This design was run with modified .lib files in place of the original ASAP7 PDK's. Gate delays, capacitances and power were changed (see the excerpt below), so these are not the results of the original ASAP7. The PDK's .lef, .gds and wire RC files are unchanged.

[config.mk]
export PLATFORM = asap7
export DESIGN_NAME = uart_ctrl
export DESIGN_NICKNAME = d
export VERILOG_FILES = /design/src/rtl/uart_ctrl.sv
export SDC_FILE = /design/constraint.sdc
export NUM_CORES = 1
export LEC_CHECK = 0
export BC_NLDM_LIB_FILES = /design/modified/asap7sc7p5t_AO_RVT_FF_nldm_211120.lib /design/modified/asap7sc7p5t_INVBUF_RVT_FF_nldm_220122.lib /design/modified/asap7sc7p5t_OA_RVT_FF_nldm_211120.lib /design/modified/asap7sc7p5t_SIMPLE_RVT_FF_nldm_211120.lib /design/modified/asap7sc7p5t_SEQ_RVT_FF_nldm_220123.lib
export BUFFER_PORTS_ARGS = -buffer_cell BUFx2_ASAP7_75t_R
export CORE_MARGIN = 1
export CORE_UTILIZATION = 55
export CORNER = BC
export CTS_CLUSTER_DIAMETER = 30
export DETAILED_ROUTE_END_ITERATION = 8
export PLACE_DENSITY = 0.76
export SETUP_SLACK_MARGIN = 30.0
export SYNTH_ARGS = -nofsm -noshare
export SYNTH_HDL_FRONTEND = slang
export SYNTH_SLANG_ARGS = --single-unit
[constraint.sdc]
# times in ps, capacitances in fF
create_clock -name clk -period 460 [get_ports clk]
set_input_delay 92 -clock clk [delete_from_list [all_inputs] [get_ports clk]]
set_output_delay 92 -clock clk [all_outputs]
set_load 1 [all_outputs]
[src/rtl/uart_ctrl.sv]
// uart_ctrl: register-mapped TX/RX FIFO controller sequencing a UART core
// through its send/TxBusy handshake and holding its mode/divisor setup.
module uart_ctrl #(
   parameter int DEPTH = 8
) (
   input  logic        clk,
   input  logic        rst,
   input  logic        wr_en,
   input  logic        rd_en,
   input  logic [1:0]  addr,
   input  logic [15:0] wdata,
   output logic [15:0] rdata,
   output logic        irq,
   output logic [7:0]  uart_mode,
   output logic [15:0] uart_div,
   output logic        uart_send,
   output logic [7:0]  uart_txreg,
   input  logic        uart_txbusy,
   input  logic [7:0]  uart_rxreg,
   input  logic        uart_rxerr,
   input  logic        uart_rxint
);
   localparam int AW = $clog2(DEPTH);
   localparam logic [AW:0] FULL = (AW+1)'(DEPTH);

   typedef enum logic [1:0] {IDLE, REQ, BUSY} state_t;

   state_t        r_state, w_next;
   logic [7:0]    r_tx_mem [DEPTH];
   logic [7:0]    r_rx_mem [DEPTH];
   logic [AW-1:0] r_tx_wp, r_tx_rp, r_rx_wp, r_rx_rp;
   logic [AW:0]   r_tx_cnt, r_rx_cnt;
   logic [9:0]    r_mode;
   logic [15:0]   r_div, r_rdata;
   logic [7:0]    r_txreg;
   logic          r_tx_ovf, r_rx_ovf, r_rx_err;
   logic          r_busy_s1, r_busy_s2, r_rxint_s1, r_rxint_s2, r_rxint_d, r_rxerr_s1, r_rxerr_s2;
   logic          w_tx_empty, w_tx_full, w_rx_empty, w_rx_full, w_rx_evt;
   logic          w_data_wr, w_stat_wr, w_tx_push, w_tx_pop, w_rx_push, w_rx_pop, w_tx_active;
   logic [15:0]   w_status, w_rdata;

   assign w_tx_empty  = r_tx_cnt == '0;
   assign w_tx_full   = r_tx_cnt == FULL;
   assign w_rx_empty  = r_rx_cnt == '0;
   assign w_rx_full   = r_rx_cnt == FULL;
   assign w_rx_evt    = r_rxint_s2 & ~r_rxint_d;
   assign w_data_wr   = wr_en & (addr == 2'd0);
   assign w_stat_wr   = wr_en & (addr == 2'd1);
   assign w_tx_push   = w_data_wr & ~w_tx_full;
   assign w_rx_push   = w_rx_evt & ~w_rx_full;
   assign w_rx_pop    = rd_en & (addr == 2'd0) & ~w_rx_empty;
   assign w_tx_active = r_state != IDLE;

   assign w_status = {1'b0, 7'(r_rx_cnt), r_rx_err, r_rx_ovf, r_tx_ovf, w_tx_active,
                      w_rx_full, w_rx_empty, w_tx_full, w_tx_empty};
   assign w_rdata  = (addr == 2'd0) ? (w_rx_empty ? 16'h0000 : {8'h00, r_rx_mem[r_rx_rp]}) :
                     (addr == 2'd1) ? w_status :
                     (addr == 2'd2) ? {6'b0, r_mode} : r_div;

   always_comb begin
      w_next    = r_state;
      w_tx_pop  = 1'b0;
      uart_send = 1'b0;
      w_next    = (r_state == IDLE) ? (w_tx_empty ? IDLE : REQ) :
                  (r_state == REQ)  ? (r_busy_s2 ? BUSY : REQ) :
                                      (r_busy_s2 ? BUSY : IDLE);
      w_tx_pop  = (r_state == IDLE) & ~w_tx_empty;
      uart_send = r_state == REQ;
   end

   always_ff @(posedge clk) begin
      if (w_tx_push) r_tx_mem[r_tx_wp] <= wdata[7:0];
      if (w_rx_push) r_rx_mem[r_rx_wp] <= uart_rxreg;
   end

   always_ff @(posedge clk) begin
      if (!rst) begin
         r_state    <= IDLE;
         r_tx_wp    <= '0;
         r_tx_rp    <= '0;
         r_rx_wp    <= '0;
         r_rx_rp    <= '0;
         r_tx_cnt   <= '0;
         r_rx_cnt   <= '0;
         r_mode     <= '0;
         r_div      <= 16'h0048;
         r_rdata    <= '0;
         r_txreg    <= '0;
         r_tx_ovf   <= 1'b0;
         r_rx_ovf   <= 1'b0;
         r_rx_err   <= 1'b0;
         r_busy_s1  <= 1'b0;
         r_busy_s2  <= 1'b0;
         r_rxint_s1 <= 1'b0;
         r_rxint_s2 <= 1'b0;
         r_rxint_d  <= 1'b0;
         r_rxerr_s1 <= 1'b0;
         r_rxerr_s2 <= 1'b0;
      end else begin
         r_state    <= w_next;
         r_busy_s1  <= uart_txbusy;
         r_busy_s2  <= r_busy_s1;
         r_rxint_s1 <= uart_rxint;
         r_rxint_s2 <= r_rxint_s1;
         r_rxint_d  <= r_rxint_s2;
         r_rxerr_s1 <= uart_rxerr;
         r_rxerr_s2 <= r_rxerr_s1;
         if (w_tx_push) r_tx_wp <= r_tx_wp + AW'(1);
         if (w_tx_pop) begin
            r_tx_rp <= r_tx_rp + AW'(1);
            r_txreg <= r_tx_mem[r_tx_rp];
         end
         if (w_rx_push) r_rx_wp <= r_rx_wp + AW'(1);
         if (w_rx_pop) r_rx_rp <= r_rx_rp + AW'(1);
         r_tx_cnt <= r_tx_cnt + (AW+1)'(w_tx_push) - (AW+1)'(w_tx_pop);
         r_rx_cnt <= r_rx_cnt + (AW+1)'(w_rx_push) - (AW+1)'(w_rx_pop);
         // a sticky set in the same cycle as its clear wins, so no event is lost
         r_tx_ovf <= (r_tx_ovf & ~(w_stat_wr & wdata[5])) | (w_data_wr & w_tx_full);
         r_rx_ovf <= (r_rx_ovf & ~(w_stat_wr & wdata[6])) | (w_rx_evt & w_rx_full);
         r_rx_err <= (r_rx_err & ~(w_stat_wr & wdata[7])) | (w_rx_evt & r_rxerr_s2);
         if (wr_en && addr == 2'd2) r_mode <= wdata[9:0];
         if (wr_en && addr == 2'd3) r_div <= wdata;
         if (rd_en) r_rdata <= w_rdata;
      end
   end

   assign rdata      = r_rdata;
   assign uart_mode  = r_mode[7:0];
   assign uart_div   = r_div;
   assign uart_txreg = r_txreg;
   assign irq        = (r_mode[8] & ~w_rx_empty) | (r_mode[9] & w_tx_empty & (r_state == IDLE));
endmodule

[asap7_excerpts/config.mk]
# From asap7/config.mk (excerpt)
# The design's config.mk overrides what is set with ?=.
export DONT_USE_CELLS          = *x1p*_ASAP7* *xp*_ASAP7*
export DONT_USE_CELLS          += SDF* ICG*
export IO_PLACER_H             ?= M4
export IO_PLACER_V             ?= M5
export PLACE_DENSITY ?= 0.60
export MIN_ROUTING_LAYER       ?= M2
export MIN_CLK_ROUTING_LAYER   ?= M4
export MAX_ROUTING_LAYER       ?= M7
[asap7_excerpts/tech.lef]
# From asap7/lef/asap7_tech_1x_201209.lef (excerpt)
LAYER M2
  TYPE ROUTING ;
  DIRECTION HORIZONTAL ;
  WIDTH 0.018 ;
  PITCH 0.045 0.036 ;
END M2
LAYER M3
  TYPE ROUTING ;
  DIRECTION VERTICAL ;
  PITCH 0.036 ;
  WIDTH 0.018 ;
END M3
LAYER M4
  TYPE ROUTING ;
  DIRECTION HORIZONTAL ;
  PITCH 0.048 ;
  WIDTH 0.024 ;
END M4
LAYER M5
  TYPE ROUTING ;
  DIRECTION VERTICAL ;
  PITCH 0.048 ;
  WIDTH 0.024 ;
END M5
LAYER M6
  TYPE ROUTING ;
  DIRECTION HORIZONTAL ;
  PITCH 0.064 ;
  WIDTH 0.032 ;
END M6
LAYER M7
  TYPE ROUTING ;
  DIRECTION VERTICAL ;
  PITCH 0.064 ;
  WIDTH 0.032 ;
  TYPE ROUTING ;
  DIRECTION VERTICAL ;
END M7
# From asap7/lef/asap7sc7p5t_28_R_1x_220121a.lef (excerpt)
SITE asap7sc7p5t
  CLASS CORE ;
  SIZE 0.054 BY 0.270 ;
END asap7sc7p5t
[asap7_excerpts/setRC.tcl]
# From asap7/setRC.tcl (excerpt)
# kohm/um and fF/um, for estimates until the routed wires are extracted.
set_layer_rc -layer M2 -resistance 4.62311E-02 -capacitance 1.84542E-01
set_layer_rc -layer M3 -resistance 3.63251E-02 -capacitance 1.53955E-01
set_layer_rc -layer M4 -resistance 2.03083E-02 -capacitance 1.89434E-01
set_layer_rc -layer M5 -resistance 1.93005E-02 -capacitance 1.71593E-01
set_layer_rc -layer M6 -resistance 1.18619E-02 -capacitance 1.76146E-01
set_layer_rc -layer M7 -resistance 1.25311E-02 -capacitance 1.47030E-01
set_wire_rc -signal -resistance 3.23151E-02 -capacitance 1.73323E-01
set_wire_rc -clock -resistance 5.13971E-02 -capacitance 1.44549E-01
[asap7_excerpts/modified/cells.lib]
/* modified .lib: these are not the original PDK's values */
/* Excerpt of the modified library that the flow read. Cells: for some kinds of gate, the type with
   the most total area after synthesis of the first run. Some cells of the worst setup path after
   layout of the first run are included. Some of that path's arcs have their delay table, with only
   the index points near the path's slews and loads. Where several tables fit an arc's edges, the
   slowest sets its delay; tables that set no delay on this path are left out. Further tables are
   examples, with their first few index points only. Units and nominal conditions, the same in each
   file, are given once. Other cells, attributes and tables are omitted. */
/* /design/modified/asap7sc7p5t_AO_RVT_FF_nldm_211120.lib (modified) */
library (asap7sc7p5t_AO_RVT_FF_nldm_211120) {
  delay_model : table_lookup;
  capacitive_load_unit (1,ff);
  leakage_power_unit : "1pW";
  time_unit : "1ps";
  voltage_unit : "1V";
  nom_voltage : 0.77;
  lu_table_template (delay_template_7x7_x1) {
    variable_1 : input_net_transition;
    variable_2 : total_output_net_capacitance;
  }
  cell (AO211x2_ASAP7_75t_R) {
    area : 0.23328;
    pin (Y) {
      direction : output;
      function : "(A1 * A2) + (B) + (C)";
      max_capacitance : 92.16;
      timing () {
        related_pin : "A2";
        timing_sense : positive_unate;
        timing_type : combinational;
        cell_rise (delay_template_7x7_x1) {
          index_1 ("5, 10, 20");
          index_2 ("5.76, 11.52");
          values ( \
            "23.4243, 30.3456", \
            "24.2338, 31.1494", \
            "25.7986, 32.7518" \
          );
        }
      }
    }
    pin (A1) {
      direction : input;
      capacitance : 0.75927;
    }
    pin (A2) {
      direction : input;
      capacitance : 0.71948;
    }
    pin (B) {
      direction : input;
      capacitance : 0.686876;
    }
    pin (C) {
      direction : input;
      capacitance : 0.717489;
    }
  }
  cell (AO21x1_ASAP7_75t_R) {
    area : 0.08748;
    leakage_power () {
      value : 29.5254;
    }
    pin (Y) {
      direction : output;
      function : "(A1 * A2) + (B)";
      max_capacitance : 46.08;
    }
    pin (A1) {
      direction : input;
      capacitance : 0.471206;
    }
    pin (A2) {
      direction : input;
      capacitance : 0.481971;
    }
    pin (B) {
      direction : input;
      capacitance : 0.482192;
    }
  }
}
/* /design/modified/asap7sc7p5t_INVBUF_RVT_FF_nldm_220122.lib (modified) */
library (asap7sc7p5t_INVBUF_RVT_FF_nldm_211120) {
  lu_table_template (delay_template_7x7_x1) {
    variable_1 : input_net_transition;
    variable_2 : total_output_net_capacitance;
  }
  cell (BUFx2_ASAP7_75t_R) {
    area : 0.0729;
    leakage_power () {
      value : 50.4476;
    }
    pin (Y) {
      direction : output;
      function : "A";
      max_capacitance : 92.16;
      timing () {
        related_pin : "A";
        timing_sense : positive_unate;
        timing_type : combinational;
        cell_rise (delay_template_7x7_x1) {
          index_1 ("5, 10");
          index_2 ("1.44, 2.88");
          values ( \
            "8.72644, 10.2991", \
            "9.775, 11.3437" \
          );
        }
      }
    }
    pin (A) {
      direction : input;
      capacitance : 0.530879;
    }
  }
  cell (INVx1_ASAP7_75t_R) {
    area : 0.04374;
    leakage_power () {
      value : 14.3511;
    }
    pin (Y) {
      direction : output;
      function : "!A";
      max_capacitance : 46.08;
      timing () {
        related_pin : "A";
        timing_sense : negative_unate;
        timing_type : combinational;
        cell_rise (delay_template_7x7_x1) {
          index_1 ("5, 10");
          index_2 ("0.72, 1.44, 2.88");
          values ( \
            "4.73622, 6.5371, 10.0635", \
            "6.08402, 8.07062, 11.5811" \
          );
        }
      }
    }
    pin (A) {
      direction : input;
      capacitance : 0.540136;
    }
  }
}
/* /design/modified/asap7sc7p5t_OA_RVT_FF_nldm_211120.lib (modified) */
library (asap7sc7p5t_OA_RVT_FF_nldm_211120) {
  lu_table_template (delay_template_7x7_x1) {
    variable_1 : input_net_transition;
    variable_2 : total_output_net_capacitance;
  }
  power_lut_template (power_template_7x7_x1) {
    variable_1 : input_transition_time;
    variable_2 : total_output_net_capacitance;
  }
  cell (OA21x2_ASAP7_75t_R) {
    area : 0.10206;
    leakage_power () {
      value : 42.6215;
    }
    pin (Y) {
      direction : output;
      function : "(A1 * B) + (A2 * B)";
      max_capacitance : 92.16;
      timing () {
        related_pin : "A1";
        timing_sense : positive_unate;
        timing_type : combinational;
        cell_rise (delay_template_7x7_x1) {
          index_1 ("5, 10");
          index_2 ("1.44, 2.88");
          values ( \
            "11.2039, 13.0166", \
            "12.2508, 14.064" \
          );
        }
      }
      internal_power () {
        related_pin : "B";
        when : "(!A1 * A2)";
        rise_power (power_template_7x7_x1) {
          index_1 ("5, 10, 20");
          index_2 ("1.44, 2.88");
          values ( \
            "0.190146, 0.198946", \
            "0.184979, 0.193195", \
            "0.180814, 0.186693" \
          );
        }
      }
    }
    pin (A1) {
      direction : input;
      capacitance : 0.537971;
    }
    pin (A2) {
      direction : input;
      capacitance : 0.564186;
    }
    pin (B) {
      direction : input;
      capacitance : 0.553599;
    }
  }
}
/* /design/modified/asap7sc7p5t_SIMPLE_RVT_FF_nldm_211120.lib (modified) */
library (asap7sc7p5t_SIMPLE_RVT_FF_nldm_250407) {
  lu_table_template (delay_template_7x7) {
    variable_1 : input_net_transition;
    variable_2 : total_output_net_capacitance;
  }
  power_lut_template (power_template_7x7) {
    variable_1 : input_transition_time;
    variable_2 : total_output_net_capacitance;
  }
  cell (AND2x2_ASAP7_75t_R) {
    area : 0.08748;
    cell_leakage_power : 35.6419;
    leakage_power () {
      value : 35.6419;
    }
    pin (Y) {
      direction : output;
      function : "(A * B)";
      max_capacitance : 92.16;
    }
    pin (A) {
      direction : input;
      capacitance : 0.537251;
    }
    pin (B) {
      direction : input;
      capacitance : 0.54816;
    }
  }
  cell (AND3x4_ASAP7_75t_R) {
    area : 0.20412;
    pin (Y) {
      direction : output;
      function : "(A * B * C)";
      max_capacitance : 184.32;
      timing () {
        related_pin : "A";
        timing_sense : positive_unate;
        timing_type : combinational;
        cell_rise (delay_template_7x7) {
          index_1 ("40, 80");
          index_2 ("2.88, 5.76");
          values ( \
            "24.6127, 27.3442", \
            "29.4417, 32.1653" \
          );
        }
      }
    }
    pin (A) {
      direction : input;
      capacitance : 1.031;
    }
    pin (B) {
      direction : input;
      capacitance : 0.988675;
    }
    pin (C) {
      direction : input;
      capacitance : 1.02238;
    }
  }
  cell (FAx1_ASAP7_75t_R) {
    area : 0.20412;
    cell_leakage_power : 97.4381;
    leakage_power () {
      value : 97.4381;
    }
    pin (CON) {
      direction : output;
      function : "(!A * !B) + (!A * !CI) + (!B * !CI)";
      max_capacitance : 46.08;
      timing () {
        related_pin : "CI";
        timing_sense : negative_unate;
        timing_type : combinational;
        when : "(!A * B)";
        cell_rise (delay_template_7x7) {
          index_1 ("5, 10, 20");
          index_2 ("0.72, 1.44");
          values ( \
            "14.418, 18.572", \
            "15.9432, 20.124", \
            "19.2406, 23.4027" \
          );
        }
      }
    }
    pin (SN) {
      direction : output;
      function : "(A * B * !CI) + (A * !B * CI) + (!A * B * CI) + (!A * !B * !CI)";
      max_capacitance : 46.08;
    }
    pin (A) {
      direction : input;
      capacitance : 1.92068;
    }
    pin (B) {
      direction : input;
      capacitance : 2.10746;
    }
    pin (CI) {
      direction : input;
      capacitance : 1.55221;
    }
  }
  cell (NAND2x1_ASAP7_75t_R) {
    area : 0.08748;
    cell_leakage_power : 27.0184;
    leakage_power () {
      value : 27.0184;
    }
    pin (Y) {
      direction : output;
      function : "(!A) + (!B)";
      max_capacitance : 46.08;
      timing () {
        related_pin : "A";
        timing_sense : negative_unate;
        timing_type : combinational;
        cell_rise (delay_template_7x7) {
          index_1 ("5, 10");
          index_2 ("0.72, 1.44, 2.88");
          values ( \
            "5.58356, 7.02518, 9.8275", \
            "6.76367, 8.2139, 11.0353" \
          );
        }
      }
      internal_power () {
        related_pin : "B";
        rise_power (power_template_7x7) {
          index_1 ("5, 10, 20");
          index_2 ("0.72, 1.44, 2.88");
          values ( \
            "0.222733, 0.243519, 0.262538", \
            "0.203146, 0.22118, 0.242156", \
            "0.196221, 0.20701, 0.221484" \
          );
        }
      }
    }
    pin (A) {
      direction : input;
      capacitance : 0.927923;
    }
    pin (B) {
      direction : input;
      capacitance : 0.929273;
    }
  }
  cell (NOR2x1_ASAP7_75t_R) {
    area : 0.08748;
    cell_leakage_power : 17.4317;
    leakage_power () {
      value : 17.4317;
    }
    pin (Y) {
      direction : output;
      function : "(!A * !B)";
      max_capacitance : 46.08;
      timing () {
        related_pin : "A";
        timing_sense : negative_unate;
        timing_type : combinational;
        cell_rise (delay_template_7x7) {
          index_1 ("5, 10");
          index_2 ("0.72, 1.44, 2.88");
          values ( \
            "7.48223, 9.5654, 13.6398", \
            "8.8262, 10.9759, 15.0707" \
          );
        }
      }
    }
    pin (A) {
      direction : input;
      capacitance : 0.784397;
    }
    pin (B) {
      direction : input;
      capacitance : 0.795017;
    }
  }
  cell (OR2x2_ASAP7_75t_R) {
    area : 0.08748;
    pin (Y) {
      direction : output;
      function : "(A) + (B)";
      max_capacitance : 92.16;
      timing () {
        related_pin : "B";
        timing_sense : positive_unate;
        timing_type : combinational;
        cell_fall (delay_template_7x7) {
          index_1 ("5, 10");
          index_2 ("1.44, 2.88, 5.76");
          values ( \
            "13.4668, 15.498, 18.9025", \
            "14.704, 16.7389, 20.1415" \
          );
        }
      }
    }
    pin (A) {
      direction : input;
      capacitance : 0.568378;
    }
    pin (B) {
      direction : input;
      capacitance : 0.566322;
    }
  }
  cell (OR4x1_ASAP7_75t_R) {
    area : 0.10206;
    cell_leakage_power : 31.4134;
    leakage_power () {
      value : 31.4134;
    }
    pin (Y) {
      direction : output;
      function : "(A) + (B) + (C) + (D)";
      max_capacitance : 46.08;
    }
    pin (A) {
      direction : input;
      capacitance : 0.650361;
    }
    pin (B) {
      direction : input;
      capacitance : 0.607509;
    }
    pin (C) {
      direction : input;
      capacitance : 0.606211;
    }
    pin (D) {
      direction : input;
      capacitance : 0.624139;
    }
  }
  cell (XNOR2x2_ASAP7_75t_R) {
    area : 0.16038;
    cell_leakage_power : 83.3571;
    leakage_power () {
      value : 83.3571;
    }
    pin (Y) {
      direction : output;
      function : "(A * B) + (!A * !B)";
      max_capacitance : 92.16;
      timing () {
        related_pin : "B";
        timing_sense : non_unate;
        timing_type : combinational;
        cell_rise (delay_template_7x7) {
          index_1 ("5, 10");
          index_2 ("1.44, 2.88, 5.76");
          values ( \
            "25.9589, 28.8685, 34.0678", \
            "27.8374, 30.738, 35.9437" \
          );
        }
      }
    }
    pin (A) {
      direction : input;
      capacitance : 0.85497;
    }
    pin (B) {
      direction : input;
      capacitance : 0.801329;
    }
  }
}
/* /design/modified/asap7sc7p5t_SEQ_RVT_FF_nldm_220123.lib (modified) */
library (asap7sc7p5t_SEQ_RVT_FF_nldm_220123) {
  lu_table_template (delay_template_7x7) {
    variable_1 : input_net_transition;
    variable_2 : total_output_net_capacitance;
  }
  power_lut_template (passive_power_template_7x1) {
    variable_1 : input_transition_time;
  }
  cell (DFFHQNx1_ASAP7_75t_R) {
    area : 0.2916;
    leakage_power () {
      value : 102.475;
    }
    pin (QN) {
      direction : output;
      function : "IQN";
      max_capacitance : 46.08;
      timing () {
        related_pin : "CLK";
        timing_sense : non_unate;
        timing_type : rising_edge;
        cell_rise (delay_template_7x7) {
          index_1 ("5, 10");
          index_2 ("5.76, 11.52, 23.04");
          values ( \
            "67.6608, 88.5662, 128.398", \
            "69.7042, 90.6267, 130.444" \
          );
        }
      }
    }
    pin (CLK) {
      direction : input;
      capacitance : 0.50635;
      internal_power () {
        when : "(!D * !QN)";
        fall_power (passive_power_template_7x1) {
          index_1 ("5, 10, 20");
          values ( \
            "0.445262, 0.441668, 0.438469" \
          );
        }
      }
    }
    pin (D) {
      direction : input;
      capacitance : 0.602709;
    }
    ff (IQN,IQNN) {
      clocked_on : "CLK";
      next_state : "!D";
    }
  }
}
The following results are with the modified .lib, not the original.
# Cells and area after synthesis of the first run, for the excerpt's cell types
[synth_cells_by_type]
columns = ["cell_type", "count", "area_um2"]
rows = [
  ["DFFHQNx1", 213, 62.111],
  ["NAND2x1", 191, 16.709],
  ["OA21x2", 115, 11.737],
  ["BUFx2", 95, 6.926],
  ["INVx1", 131, 5.730],
  ["NOR2x1", 58, 5.074],
  ["AO21x1", 56, 4.899],
  ["AND2x2", 36, 3.149],
  ["OR4x1", 18, 1.837],
  ["XNOR2x2", 9, 1.443],
  ["OR2x2", 8, 0.700],
  ["AO211x2", 2, 0.467],
  ["FAx1", 2, 0.408],
  ["AND3x4", 1, 0.204],
  ["other types (20)", 219, 25.632],
  ["total", 1154, 147.025],
]

# Cell delays on the worst setup path of the routed design of the first run
# Loads are pin plus wire capacitance. Wire resistance can move a delay away from a plain table lookup.
[layout_launch]
kind = "register -> register"
launch_clk_at_ps = 46.2
[layout_path_arcs]
columns = ["cell_type", "pins", "edge_in_out", "wire_delay_in_ps", "input_slew_ps", "output_load_fF", "arc_delay_ps", "t_out_ps"]
rows = [
  ["DFFHQNx1", "CLK -> QN", "rise -> rise", 0.0, 7.7, 6.75, 71.9, 118.0],
  ["AND3x4", "A -> Y", "rise -> rise", 0.9, 64.2, 4.29, 28.8, 147.6],
  ["AO211x2", "A2 -> Y", "rise -> rise", 0.3, 12.6, 6.44, 24.9, 172.9],
  ["XNOR2x2", "B -> Y", "rise -> fall", 0.7, 21.6, 0.63, 33.8, 207.4],
  ["OR2x2", "B -> Y", "fall -> fall", 0.0, 8.3, 1.62, 14.5, 221.9],
  ["FAx1", "CI -> CON", "fall -> rise", 0.1, 8.0, 0.94, 16.6, 238.6],
  ["XNOR2x2", "B -> Y", "rise -> fall", 0.1, 30.8, 0.77, 35.7, 274.4],
  ["XNOR2x2", "B -> Y", "fall -> rise", 0.1, 9.9, 0.57, 26.0, 300.5],
  ["AND2x2", "B -> Y", "rise -> rise", 0.0, 8.5, 0.64, 12.9, 313.4],
]
[layout_capture]
arrival_ps = 313.5
required_time_ps = 493.2
slack_ps = 179.8

The following results are with the modified .lib, not the original.
==> qor.yml, run 1 <==
worst_hold_path:
  worstHoldEndpoint: "r_rxerr_s2"
  hold_start: "r_rxerr_s1"
  hold_depth: 1
  hp-class: "flip-flop to flip-flop"
placed_design:
  placedCellCount: 1235
  gp_congestion: 0.551
  dp_hpwl_mm: 1.85
  port_buffers: 82
global_routing:
  grt_pass1_wl_mm: 4.23
  grt_pass1_vias: 8309
  grt_max_degree: 78
  grtUsageTotal_pct: 9.49
  grt-ovfl-total: 0
layout:
  num_antenna_cells: 0
  nets: 1178
  multiInputGateArea_um2: 68.0
  seq_area_um2: 62.1
  final_cells: 1279
  syn2layout_area_growth_pct: 3.17
  drive_gt1_share_pct: 34.4
  fill_cells: 1430
pwr:
  power-per-cell-area_nw_per_um2: 9080
  vdd_drop_max_mv: 3.88
  power.total_mw: 1.38
  cellLeakagePower_nw: 49.6
clock_tree:
  cts_root_buffer: "BUFx4"
  clockBufferDepth: 3
  tritoncts: "built"
  clock-sinks: 213
  post-cts-setup-buffers: 0
  cts_buffers: 26
  cts.clk_slew.worst_paths_ps: 8
  cts_max_level: 1
  clkLatencyLatePin_ps: 47
  holdBufCountCts: 0
  cts.repair.resized: 0
timing:
  finalSetupViolations: 0
  relSlewSlack_pct: 33.9
  finalMaxSlewViolations: 0
  tns_ps: 0
  skew_ps: 3.72
  fmaxAchievable_mhz: 3570
  tightestPinTransition_ps: 212
  timing.final.crit_share_pct: 60.9
  hold_viol: 0
  min_period_ps: 280
  rsz0062_at_grt: "false"
flow_run:
  cap_violations: 0
drt:
  drc: 0
  wl_m3_mm: 1.17
  topRoutingLayerUsed: "M5"
  vias: 9389
  drt_wl_total_mm: 2.73
  drt_iter0_drc: 220
  routedWlPerCell_um: 2.13
  wl_m2_mm: 1.18
  ant_nets: 0
  firstDrtPassIters: 4
  viasPerCell: 7.34
  wl_m4_um: 305
setup_path:
  crit_path_cell_trace: "AND3x4, AO211x2, XNOR2x2, OR2x2, FAx1, XNOR2x2, XNOR2x2, AND2x2"
  end_kind: "flip-flop"
  crit_buf_inv: 0
  crit_arrival_ps: 313
  critPathSlowestCell: "DFFHQNx1"
  path_class: "flip-flop to flip-flop"
  crit_top_cell: "XNOR2x2"
  slowest_delay_ps: 72
  ff2ff_path_depth: 8
  rr_startpoint: "r_rx_cnt[0]"
  path_max_fanout: 7
  critPathRequiredTime_ps: 493
  start_kind: "flip-flop"
  r2r_end: "r_rx_cnt[2]"
  reg2reg_slack_ps: 180
  path_delay_family: "XOR/XNOR gates"
floorplan:
  row_count: 60
  die_w_um: 18.3
  design.core.area_um2: 264
  die_area_um2: 337
  die_h_um: 18.3
  initial_core_util_pct: 55.7
  io_pins: 83
logic_synthesis:
  syn_area_um2: 147
  ys_ff_latch: 213
  yosysWarningCount: 1
  netlist.area_leader.share_pct: 42.2
  ys_seq_area_share_pct: 42.2
  syn_avg_cell_area_um2: 0.127
  synth_nets: 1189
  synthTopCellsByArea: "DFFHQNx1, NAND2x1, OA21x2, OA211x2, BUFx2"
  yosys_most_used_dff: "DFFHQNx1"
  synth.distinct_cells: 34
  syn_inst: 1154
  async_flop_share_pct: 0
  post-synth-top-area-cell: "DFFHQNx1"
run_status:
  status: "complete, no violations"
-- layout by cell type, fill, tap and decap left out, types with 2 or more instances in the layout --
| cell type | n |
|---|---|
| DFFHQNx1 | 212 |
| AO221x1 | 8 |
| BUFx4 | 3 |
| OR3x1 | 20 |
| AND3x1 | 27 |
| INVx1 | 131 |
| NOR2x1 | 58 |
| OA211x2 | 88 |
| OA21x2 | 115 |
| XNOR2x2 | 9 |
| BUFx4f | 7 |
| AND2x2 | 36 |
| FAx1 | 2 |
| AO21x1 | 56 |
| NAND2x1 | 191 |
| XNOR2x1 | 6 |
| OR4x1 | 18 |
| AO32x1 | 6 |
| BUFx8 | 24 |
| BUFx3 | 3 |
| OAI21x1 | 7 |
| BUFx2 | 90 |
| AND4x1 | 13 |
| AO211x2 | 2 |
| OAI22x1 | 2 |
| OR2x2 | 8 |
| AO21x2 | 6 |
-- registers in the layout (all words and copies together) (netlist names), 4 cells and up, named ones only --
signal	flops
r_rx_cnt	4
r_rx_mem	64
uart_div	16
r_mode	10
r_tx_mem	64
rdata	16
uart_txreg	8
r_tx_cnt	4
-- per-stage QoR --
| stage | setup slack, ps | utilization (%) | area, um^2 | hold slack (ps) |
|---|---|---|---|---|
| floorplan | 169 | - | 147 | 39.0 |
| global placement | 133 | 55.1 | 146 | 40.0 |
| detailed placement | 131 | 55.1 | 146 | 40.3 |
| CTS | 180 | 57.4 | 152 | 40.6 |
| global route | 173 | 57.4 | 152 | 41.5 |
| finish | 180 | 57.4 | 152 | 39.5 |
-- cells by family (layout without fill, tap and decap cells) --
family                     Yosys count  after routing  synth area share (%)
AOI/OAI and AO/OA                  292            292                  21.3
buffers and inverters              255            260                  11.5
adders and majority gates            2              2                 0.278
DFF                                213            213                  42.2
and+or+nand+nor                    376            376                  22.9
xor gates and xnor gates            16             16                  1.80
-- final cells by class --
class                           count  share of cell area (%)
Multi-Input combinational cell    686                    44.8
Sequential cell                   213                    41.0
Clock buffer                       42                    3.89
Inverter                          131                    3.78
Clock inverter                      2                   0.106
Timing Repair Buffer               85                    4.11
Tap cell                          120                    2.31
-- Yosys cell counts, types with 2 or more instances --
cell type  number
BUFx6f         11
OR4x1          18
AO32x1          6
AO21x1         56
BUFx2          95
NOR2x1         58
DFFHQNx1      213
AO21x2          6
AND4x1         13
BUFx3          12
OA21x2        115
OR2x2           8
OR3x1          20
AO221x1         8
AO211x2         2
FAx1            2
AND2x2         36
OAI21x1         7
BUFx12f         6
OAI22x1         2
AND3x1         27
OA211x2        88
INVx1         131
NAND2x1       191
XNOR2x2         9
XNOR2x1         6
-- how the worst max path moves through the flow --
stage | from | end | slack [ps] | depth (start not counted)
final | r_rx_cnt[0] | r_rx_cnt[2] | 180 | 8
after global routing | r_tx_cnt[0] | r_tx_cnt[2] | 173 | 8
after floorplan | addr[1] | r_rx_cnt[2] | 169 | 9
after detailed placement | addr[1] | r_tx_cnt[2] | 131 | 9
after CTS | r_rx_cnt[0] | r_rx_cnt[2] | 180 | 8
after global placement | addr[1] | r_tx_cnt[2] | 133 | 9
-- per-layer routing --
metal,vias to the layer above,track usage [%]
M1,3717,-
M3,482,16.9
M6,0,0
M5,0,1.90
M7,-,0
M4,74,2.99
M2,5116,25.0
-- worst reg2reg max path, stage delays in order (launching register included) --
cell and delay (ps):
DFFHQNx1 72, AND3x4 30, AO211x2 25, XNOR2x2 34
OR2x2 15, FAx1 17, XNOR2x2 36, XNOR2x2 26
AND2x2 13
-- power by group --
| group | internal, mW | switching [mW] |
|---|---|---|
| clock network | 0.224 | 0.241 |
| registers | 0.502 | 0.0568 |
| logic | 0.185 | 0.168 |
Note: power is estimated with default switching activity, not from simulation.
==> run 2, diff against run 1 <==
--- a/config.mk
+++ b/config.mk
@@ -12,7 +12,7 @@
 export CORNER = BC
 export CTS_CLUSTER_DIAMETER = 30
 export DETAILED_ROUTE_END_ITERATION = 8
-export PLACE_DENSITY = 0.76
+export PLACE_DENSITY = 0.79
 export SETUP_SLACK_MARGIN = 30.0
 export SYNTH_ARGS = -nofsm -noshare
 export SYNTH_HDL_FRONTEND = slang
==> constraint.sdc (replaced) <==
# times in ps, capacitances in fF
create_clock -name clk -period 240 [get_ports clk]
set_input_delay 48 -clock clk [delete_from_list [all_inputs] [get_ports clk]]
set_output_delay 48 -clock clk [all_outputs]
set_load 1 [all_outputs]
The following results are with the modified .lib, not the original.
==> qor.yml, run 2 (synthesis gave the netlist of run 1 again) <==
setup_path:
  ff2ff_path_depth: 8
  end_kind: "flip-flop"
  slowest_delay_ps: 55
  path_delay_family: "XOR/XNOR gates"
  start_kind: "flip-flop"
  path_max_fanout: 3
  rr_startpoint: "r_tx_cnt[1]"
  crit_path_cell_trace: "AND3x4, AO211x2, XNOR2x2, OR2x2, FAx1, XNOR2x2, XNOR2x2, AND2x2"
  path_class: "flip-flop to flip-flop"
  r2r_end: "r_tx_cnt[2]"
  crit_arrival_ps: 280
  critPathRequiredTime_ps: 273
  crit_buf_inv: 0
  crit_top_cell: "XNOR2x2"
  critPathSlowestCell: "DFFHQNx1"
  reg2reg_slack_ps: -7
  critPathLaunch: "r_tx_cnt[1]"
layout:
  final_area_um2: 157
  final_core_util_pct: 59.5
  layout_commonest_cell: "DFFHQNx1"
  num_antenna_cells: 0
  layout_common_cells: "DFFHQNx1, NAND2x1, INVx1"
  reg_top3: "r_rx_mem (64), r_tx_mem (64)"
  drive_gt1_share_pct: 38.0
  syn2layout_area_growth_pct: 6.87
  final_cells: 1340
  nets: 1236
global_routing:
  use_m3_pct: 18.0
  grt_use_m4_pct: 2.94
  grt_max_degree: 67
  grt_pass1_wl_mm: 4.28
  gr-usage-m2_pct: 23.8
  busiest_layer: "M2"
  grt_pass1_vias: 8769
  grt-ovfl-total: 0
  grtUsageTotal_pct: 9.47
drt:
  viasPerCell: 7.21
  wl_m3_mm: 1.23
  firstDrtPassIters: 5
  drc: 0
  wl_m2_mm: 1.11
  wl_m4_um: 302
  routedWlPerCell_um: 2.02
  drt_wl_total_mm: 2.71
  ant_nets: 0
  drt_iter0_drc: 200
  vias: 9655
pwr:
  power.total_mw: 2.71
  power-per-cell-area_nw_per_um2: 17200
  cellLeakagePower_nw: 53.6
  internal_power_mw: 1.79
  switching_share_pct: 33.7
  pwr-share-seq_pct: 38.4
  clkPwrFrac_pct: 32.5
  p_sw_mw: 0.913
  combPwrFrac_pct: 29.1
  vdd_drop_max_mv: 6.21
clock_tree:
  cts_root_buffer: "BUFx4"
  holdBufCountCts: 0
  clock-sinks: 213
  clockBufferDepth: 3
  tritoncts: "built"
  clkLatencyLatePin_ps: 47
  cts_buffers: 25
  cts_max_level: 1
  cts.clk_slew.worst_paths_ps: 9
floorplan:
  row_count: 60
  die_h_um: 18.3
  design.core.area_um2: 264
  io_pins: 83
  initial_core_util_pct: 55.7
  die_w_um: 18.3
  die_area_um2: 337
timing:
  rsz0062_at_grt: "true"
  finalSetupViolations: 2
  skew_ps: 4.46
  finalMaxSlewViolations: 0
  setup_ws_ps: -6.65
  hold_viol: 0
  hold_slack_ps: 6.91
  min_period_ps: 247
  relSlewSlack_pct: 70.3
  tns_ps: -12.3
  timing.final.crit_share_pct: 103
  fmaxAchievable_mhz: 4050
  tightestPinTransition_ps: 95.2
placed_design:
  gp_congestion: 0.573
  pre_cts_ws_ps: -13.3
  placedCellCount: 1290
  port_buffers: 82
  dpl_cell_area_um2: 151
  dp_hpwl_mm: 1.90
worst_hold_path:
  worstHoldEndpoint: "r_busy_s1"
  hold_depth: 2
  hold_start: "uart_txbusy"
  hp-class: "input port to flip-flop"
run_status:
  status: "complete, but fails checks"
  violations: "setup timing"
flow_run:
  cap_violations: 0
## run 2: area by class of cell
type | instances | area (um^2)
Clock inverter | 2 | 0.146
Tap cell | 120 | 3.50
Fill cell | 1321 | 107
Timing Repair Buffer | 144 | 11.6
Sequential cell | 213 | 62.2
Clock buffer | 44 | 5.89
Multi-Input combinational cell | 686 | 68.1
Inverter | 131 | 5.73
## run 2: layer usage
layer	vias up	part of all wire, %
M3	529	46
M4	64	11
M7	-	0
M5	0	2.1
M2	5225	41
M6	0	0
M1	3837	-
## run 2: power by group through the flow
stage                     Clock [mW]  Combinational [mW]  Sequential (mW)
final                          0.880               0.786             1.04
after global routing           0.926               0.828             1.05
after CTS                      0.885               0.784             1.04
after detailed placement           0               0.767             1.06
after global placement             0               0.762             1.06
after floorplan                    0               0.610             1.05
## run 2: worst max path at each step
stage | to | cells after the start | slack, ps
6_report | r_tx_cnt[2] | 8 | -7
2_1_floorplan | r_tx_cnt[2] | 8 | -23
3_5_place_dp | r_tx_cnt[2] | 8 | -13
5_1_grt | r_tx_cnt[2] | 8 | -11
4_1_cts | r_tx_cnt[2] | 9 | -5
3_3_place_gp | r_tx_cnt[2] | 8 | -12
## run 2: what timing repair did
action,4_1_cts,5_1_grt
setup endpoints to repair,3,3
setup buffers,4,0
resized for setup,2,1
## run 2: worst register-to-register path: cells and delay by family (launching register included)
family | cells | stage delay (ps)
AO/OA/AOI/OAI | 1 | 18
adder cells (fa/ha/maj) | 1 | 16
flip-flops | 1 | 55
XOR/XNOR | 3 | 94
AND/OR/NAND/NOR | 3 | 50
==> run 3, diff against run 2 <==
==> constraint.sdc (replaced) <==
# times in ps, capacitances in fF
create_clock -name clk -period 200 [get_ports clk]
set_input_delay 40 -clock clk [delete_from_list [all_inputs] [get_ports clk]]
set_output_delay 40 -clock clk [all_outputs]
set_load 1 [all_outputs]
The following results are with the modified .lib, not the original.
==> qor.yml, run 3 (synthesis gave the netlist of run 1 again) <==
global_routing:
  grtUsageTotal_pct: 9.84
  grt_pass1_vias: 8890
  grt_max_degree: 77
  grt_pass1_wl_mm: 4.42
  grt-ovfl-total: 0
setup_path:
  start_kind: "flip-flop"
  critPathRequiredTime_ps: 238
  slowest_delay_ps: 61
  path_max_fanout: 4
  ff2ff_path_depth: 8
  end_kind: "flip-flop"
  rr_startpoint: "r_rx_cnt[2]"
  r2r_end: "r_rx_cnt[2]"
  critPathSlowestCell: "DFFHQNx2"
  reg2reg_slack_ps: -48
  crit_path_cell_trace: "AND4x1, OR3x2, XNOR2x2, OR2x2, FAx1, XNOR2x2, XNOR2x2, AND2x2"
  crit_top_cell: "XNOR2x2"
  crit_arrival_ps: 286
  path_class: "flip-flop to flip-flop"
timing:
  finalSetupViolations: 5
  skew_ps: 5.12
  hold_viol: 0
  fmaxAchievable_mhz: 4030
  min_period_ps: 248
  tightestPinTransition_ps: 97.4
  finalMaxSlewViolations: 0
  timing.final.crit_share_pct: 124
  relSlewSlack_pct: 69.6
  rsz0062_at_grt: "true"
  setup_ws_ps: -48.1
run_status:
  status: "complete, but fails checks"
  violations: "setup timing"
worst_hold_path:
  worstHoldEndpoint: "r_rx_mem[3][6]"
  hold_depth: 2
  hold_start: "uart_rxreg[6]"
  hp-class: "input port to flip-flop"
layout:
  syn2layout_area_growth_pct: 14.3
  num_antenna_cells: 0
  reg_top3: "r_rx_mem (64), r_tx_mem (64)"
  layout_common_cells: "DFFHQNx1, NAND2x1, INVx1"
  drive_gt1_share_pct: 46.9
  final_area_um2: 168
  layout_commonest_cell: "DFFHQNx1"
  final_cells: 1394
  nets: 1289
placed_design:
  placedCellCount: 1300
  dp_hpwl_mm: 1.88
  port_buffers: 82
  dpl_cell_area_um2: 152
  gp_congestion: 0.561
pwr:
  power-per-cell-area_nw_per_um2: 20000
  vdd_drop_max_mv: 9.54
  cellLeakagePower_nw: 60.8
drt:
  wl_m4_um: 369
  firstDrtPassIters: 4
  viasPerCell: 7.24
  routedWlPerCell_um: 2.11
  drt_wl_total_mm: 2.94
  wl_m2_mm: 1.11
  ant_nets: 0
  wl_m3_mm: 1.40
  drc: 0
  vias: 10100
  drt_iter0_drc: 191
floorplan:
  die_h_um: 18.3
  design.core.area_um2: 264
  die_area_um2: 337
  io_pins: 83
  die_w_um: 18.3
  row_count: 60
  initial_core_util_pct: 55.7
clock_tree:
  clock-sinks: 213
  cts_buffers: 26
  cts_max_level: 1
  cts.clk_slew.worst_paths_ps: 9
  clkLatencyLatePin_ps: 48
  cts_root_buffer: "BUFx4"
  clockBufferDepth: 3
  tritoncts: "built"
flow_run:
  cap_violations: 0
## run 3: changes by cell type in the layout (fill, tap and decap cells not counted), moves of 3 or more
cell	change
NAND2x2	+52
NAND2x1	-52
BUFx3	+5
BUFx2	+16
NOR2x1	-28
NOR2x2	+28
BUFx6f	+27
BUFx4f	+3
## run 3: what timing repair did
item / in CTS / in global routing
setup buffers: 8 / 13
gates cloned: 2 / 6
endpoints found under the setup margin: 118 / 140
resized for setup: 85 / 52
hold endpoints to repair: 11 / 16
hold buffers: 11 / 6
pin swaps: 30 / 31
## run 3: worst max path at each step
stage,start,endpoint,cells past startpoint,slack [ps]
6_report,r_rx_cnt[2],r_rx_cnt[2],8,-48
2_1_floorplan,r_tx_cnt[0],r_tx_cnt[2],8,-63
3_5_place_dp,r_tx_cnt[0],r_tx_cnt[2],8,-54
4_1_cts,r_tx_cnt[2],r_tx_cnt[2],8,-47
3_3_place_gp,r_tx_cnt[0],r_tx_cnt[2],8,-49
5_1_grt,r_tx_cnt[2],r_tx_cnt[2],8,-53
## run 3: power by group
| group | switching, mW | leakage, nW | internal, mW | total, mW |
|---|---|---|---|---|
| Sequential | 0.105 | 22.2 | 1.15 | 1.26 |
| Combinational | 0.470 | 35.6 | 0.531 | 1.00 |
| Clock | 0.580 | 2.98 | 0.526 | 1.11 |
| Total | 1.16 | 60.8 | 2.21 | 3.37 |
## run 3: critical path, delay by kind of cell, from the launching register on
kind / cells / cell delay, ps
and+or+nand+nor: 4 / 68
DFF: 1 / 61
xor gates and xnor gates: 3 / 92
adders and majority gates: 1 / 17
## run 3: metal layers
metal  GRT usage, %  part of all wire [%]
M2             24.6                    38
M3             19.1                    48
M4             2.71                    13
M5             1.76                   2.0
M6                0                     0
M7                0                     0
## run 3: layout make-up
class	count	area, um^2
repair buffers	196	17.5
flip-flops and latches	213	62.2
multi-input cells	686	72.8
inverters	131	5.74
well taps	120	3.50
clock buffers	44	6.04
clock inverters	4	0.394
fillers	1223	96.1
## run 3: per-stage QoR
stage	hold slack, ps	util (%)	power [mW]	setup TNS [ps]	worst slack (ps)
after global routing	0.196	63.6	3.47	-148	-53.4
after detailed placement	40.2	57.7	2.20	-115	-54.2
final	1.70	63.6	3.37	-128	-48.1
after CTS	0.00672	62.1	3.34	-113	-47.2
after global placement	39.9	57.7	2.19	-99.8	-49.4
after floorplan	35.0	-	2.00	-153	-62.6
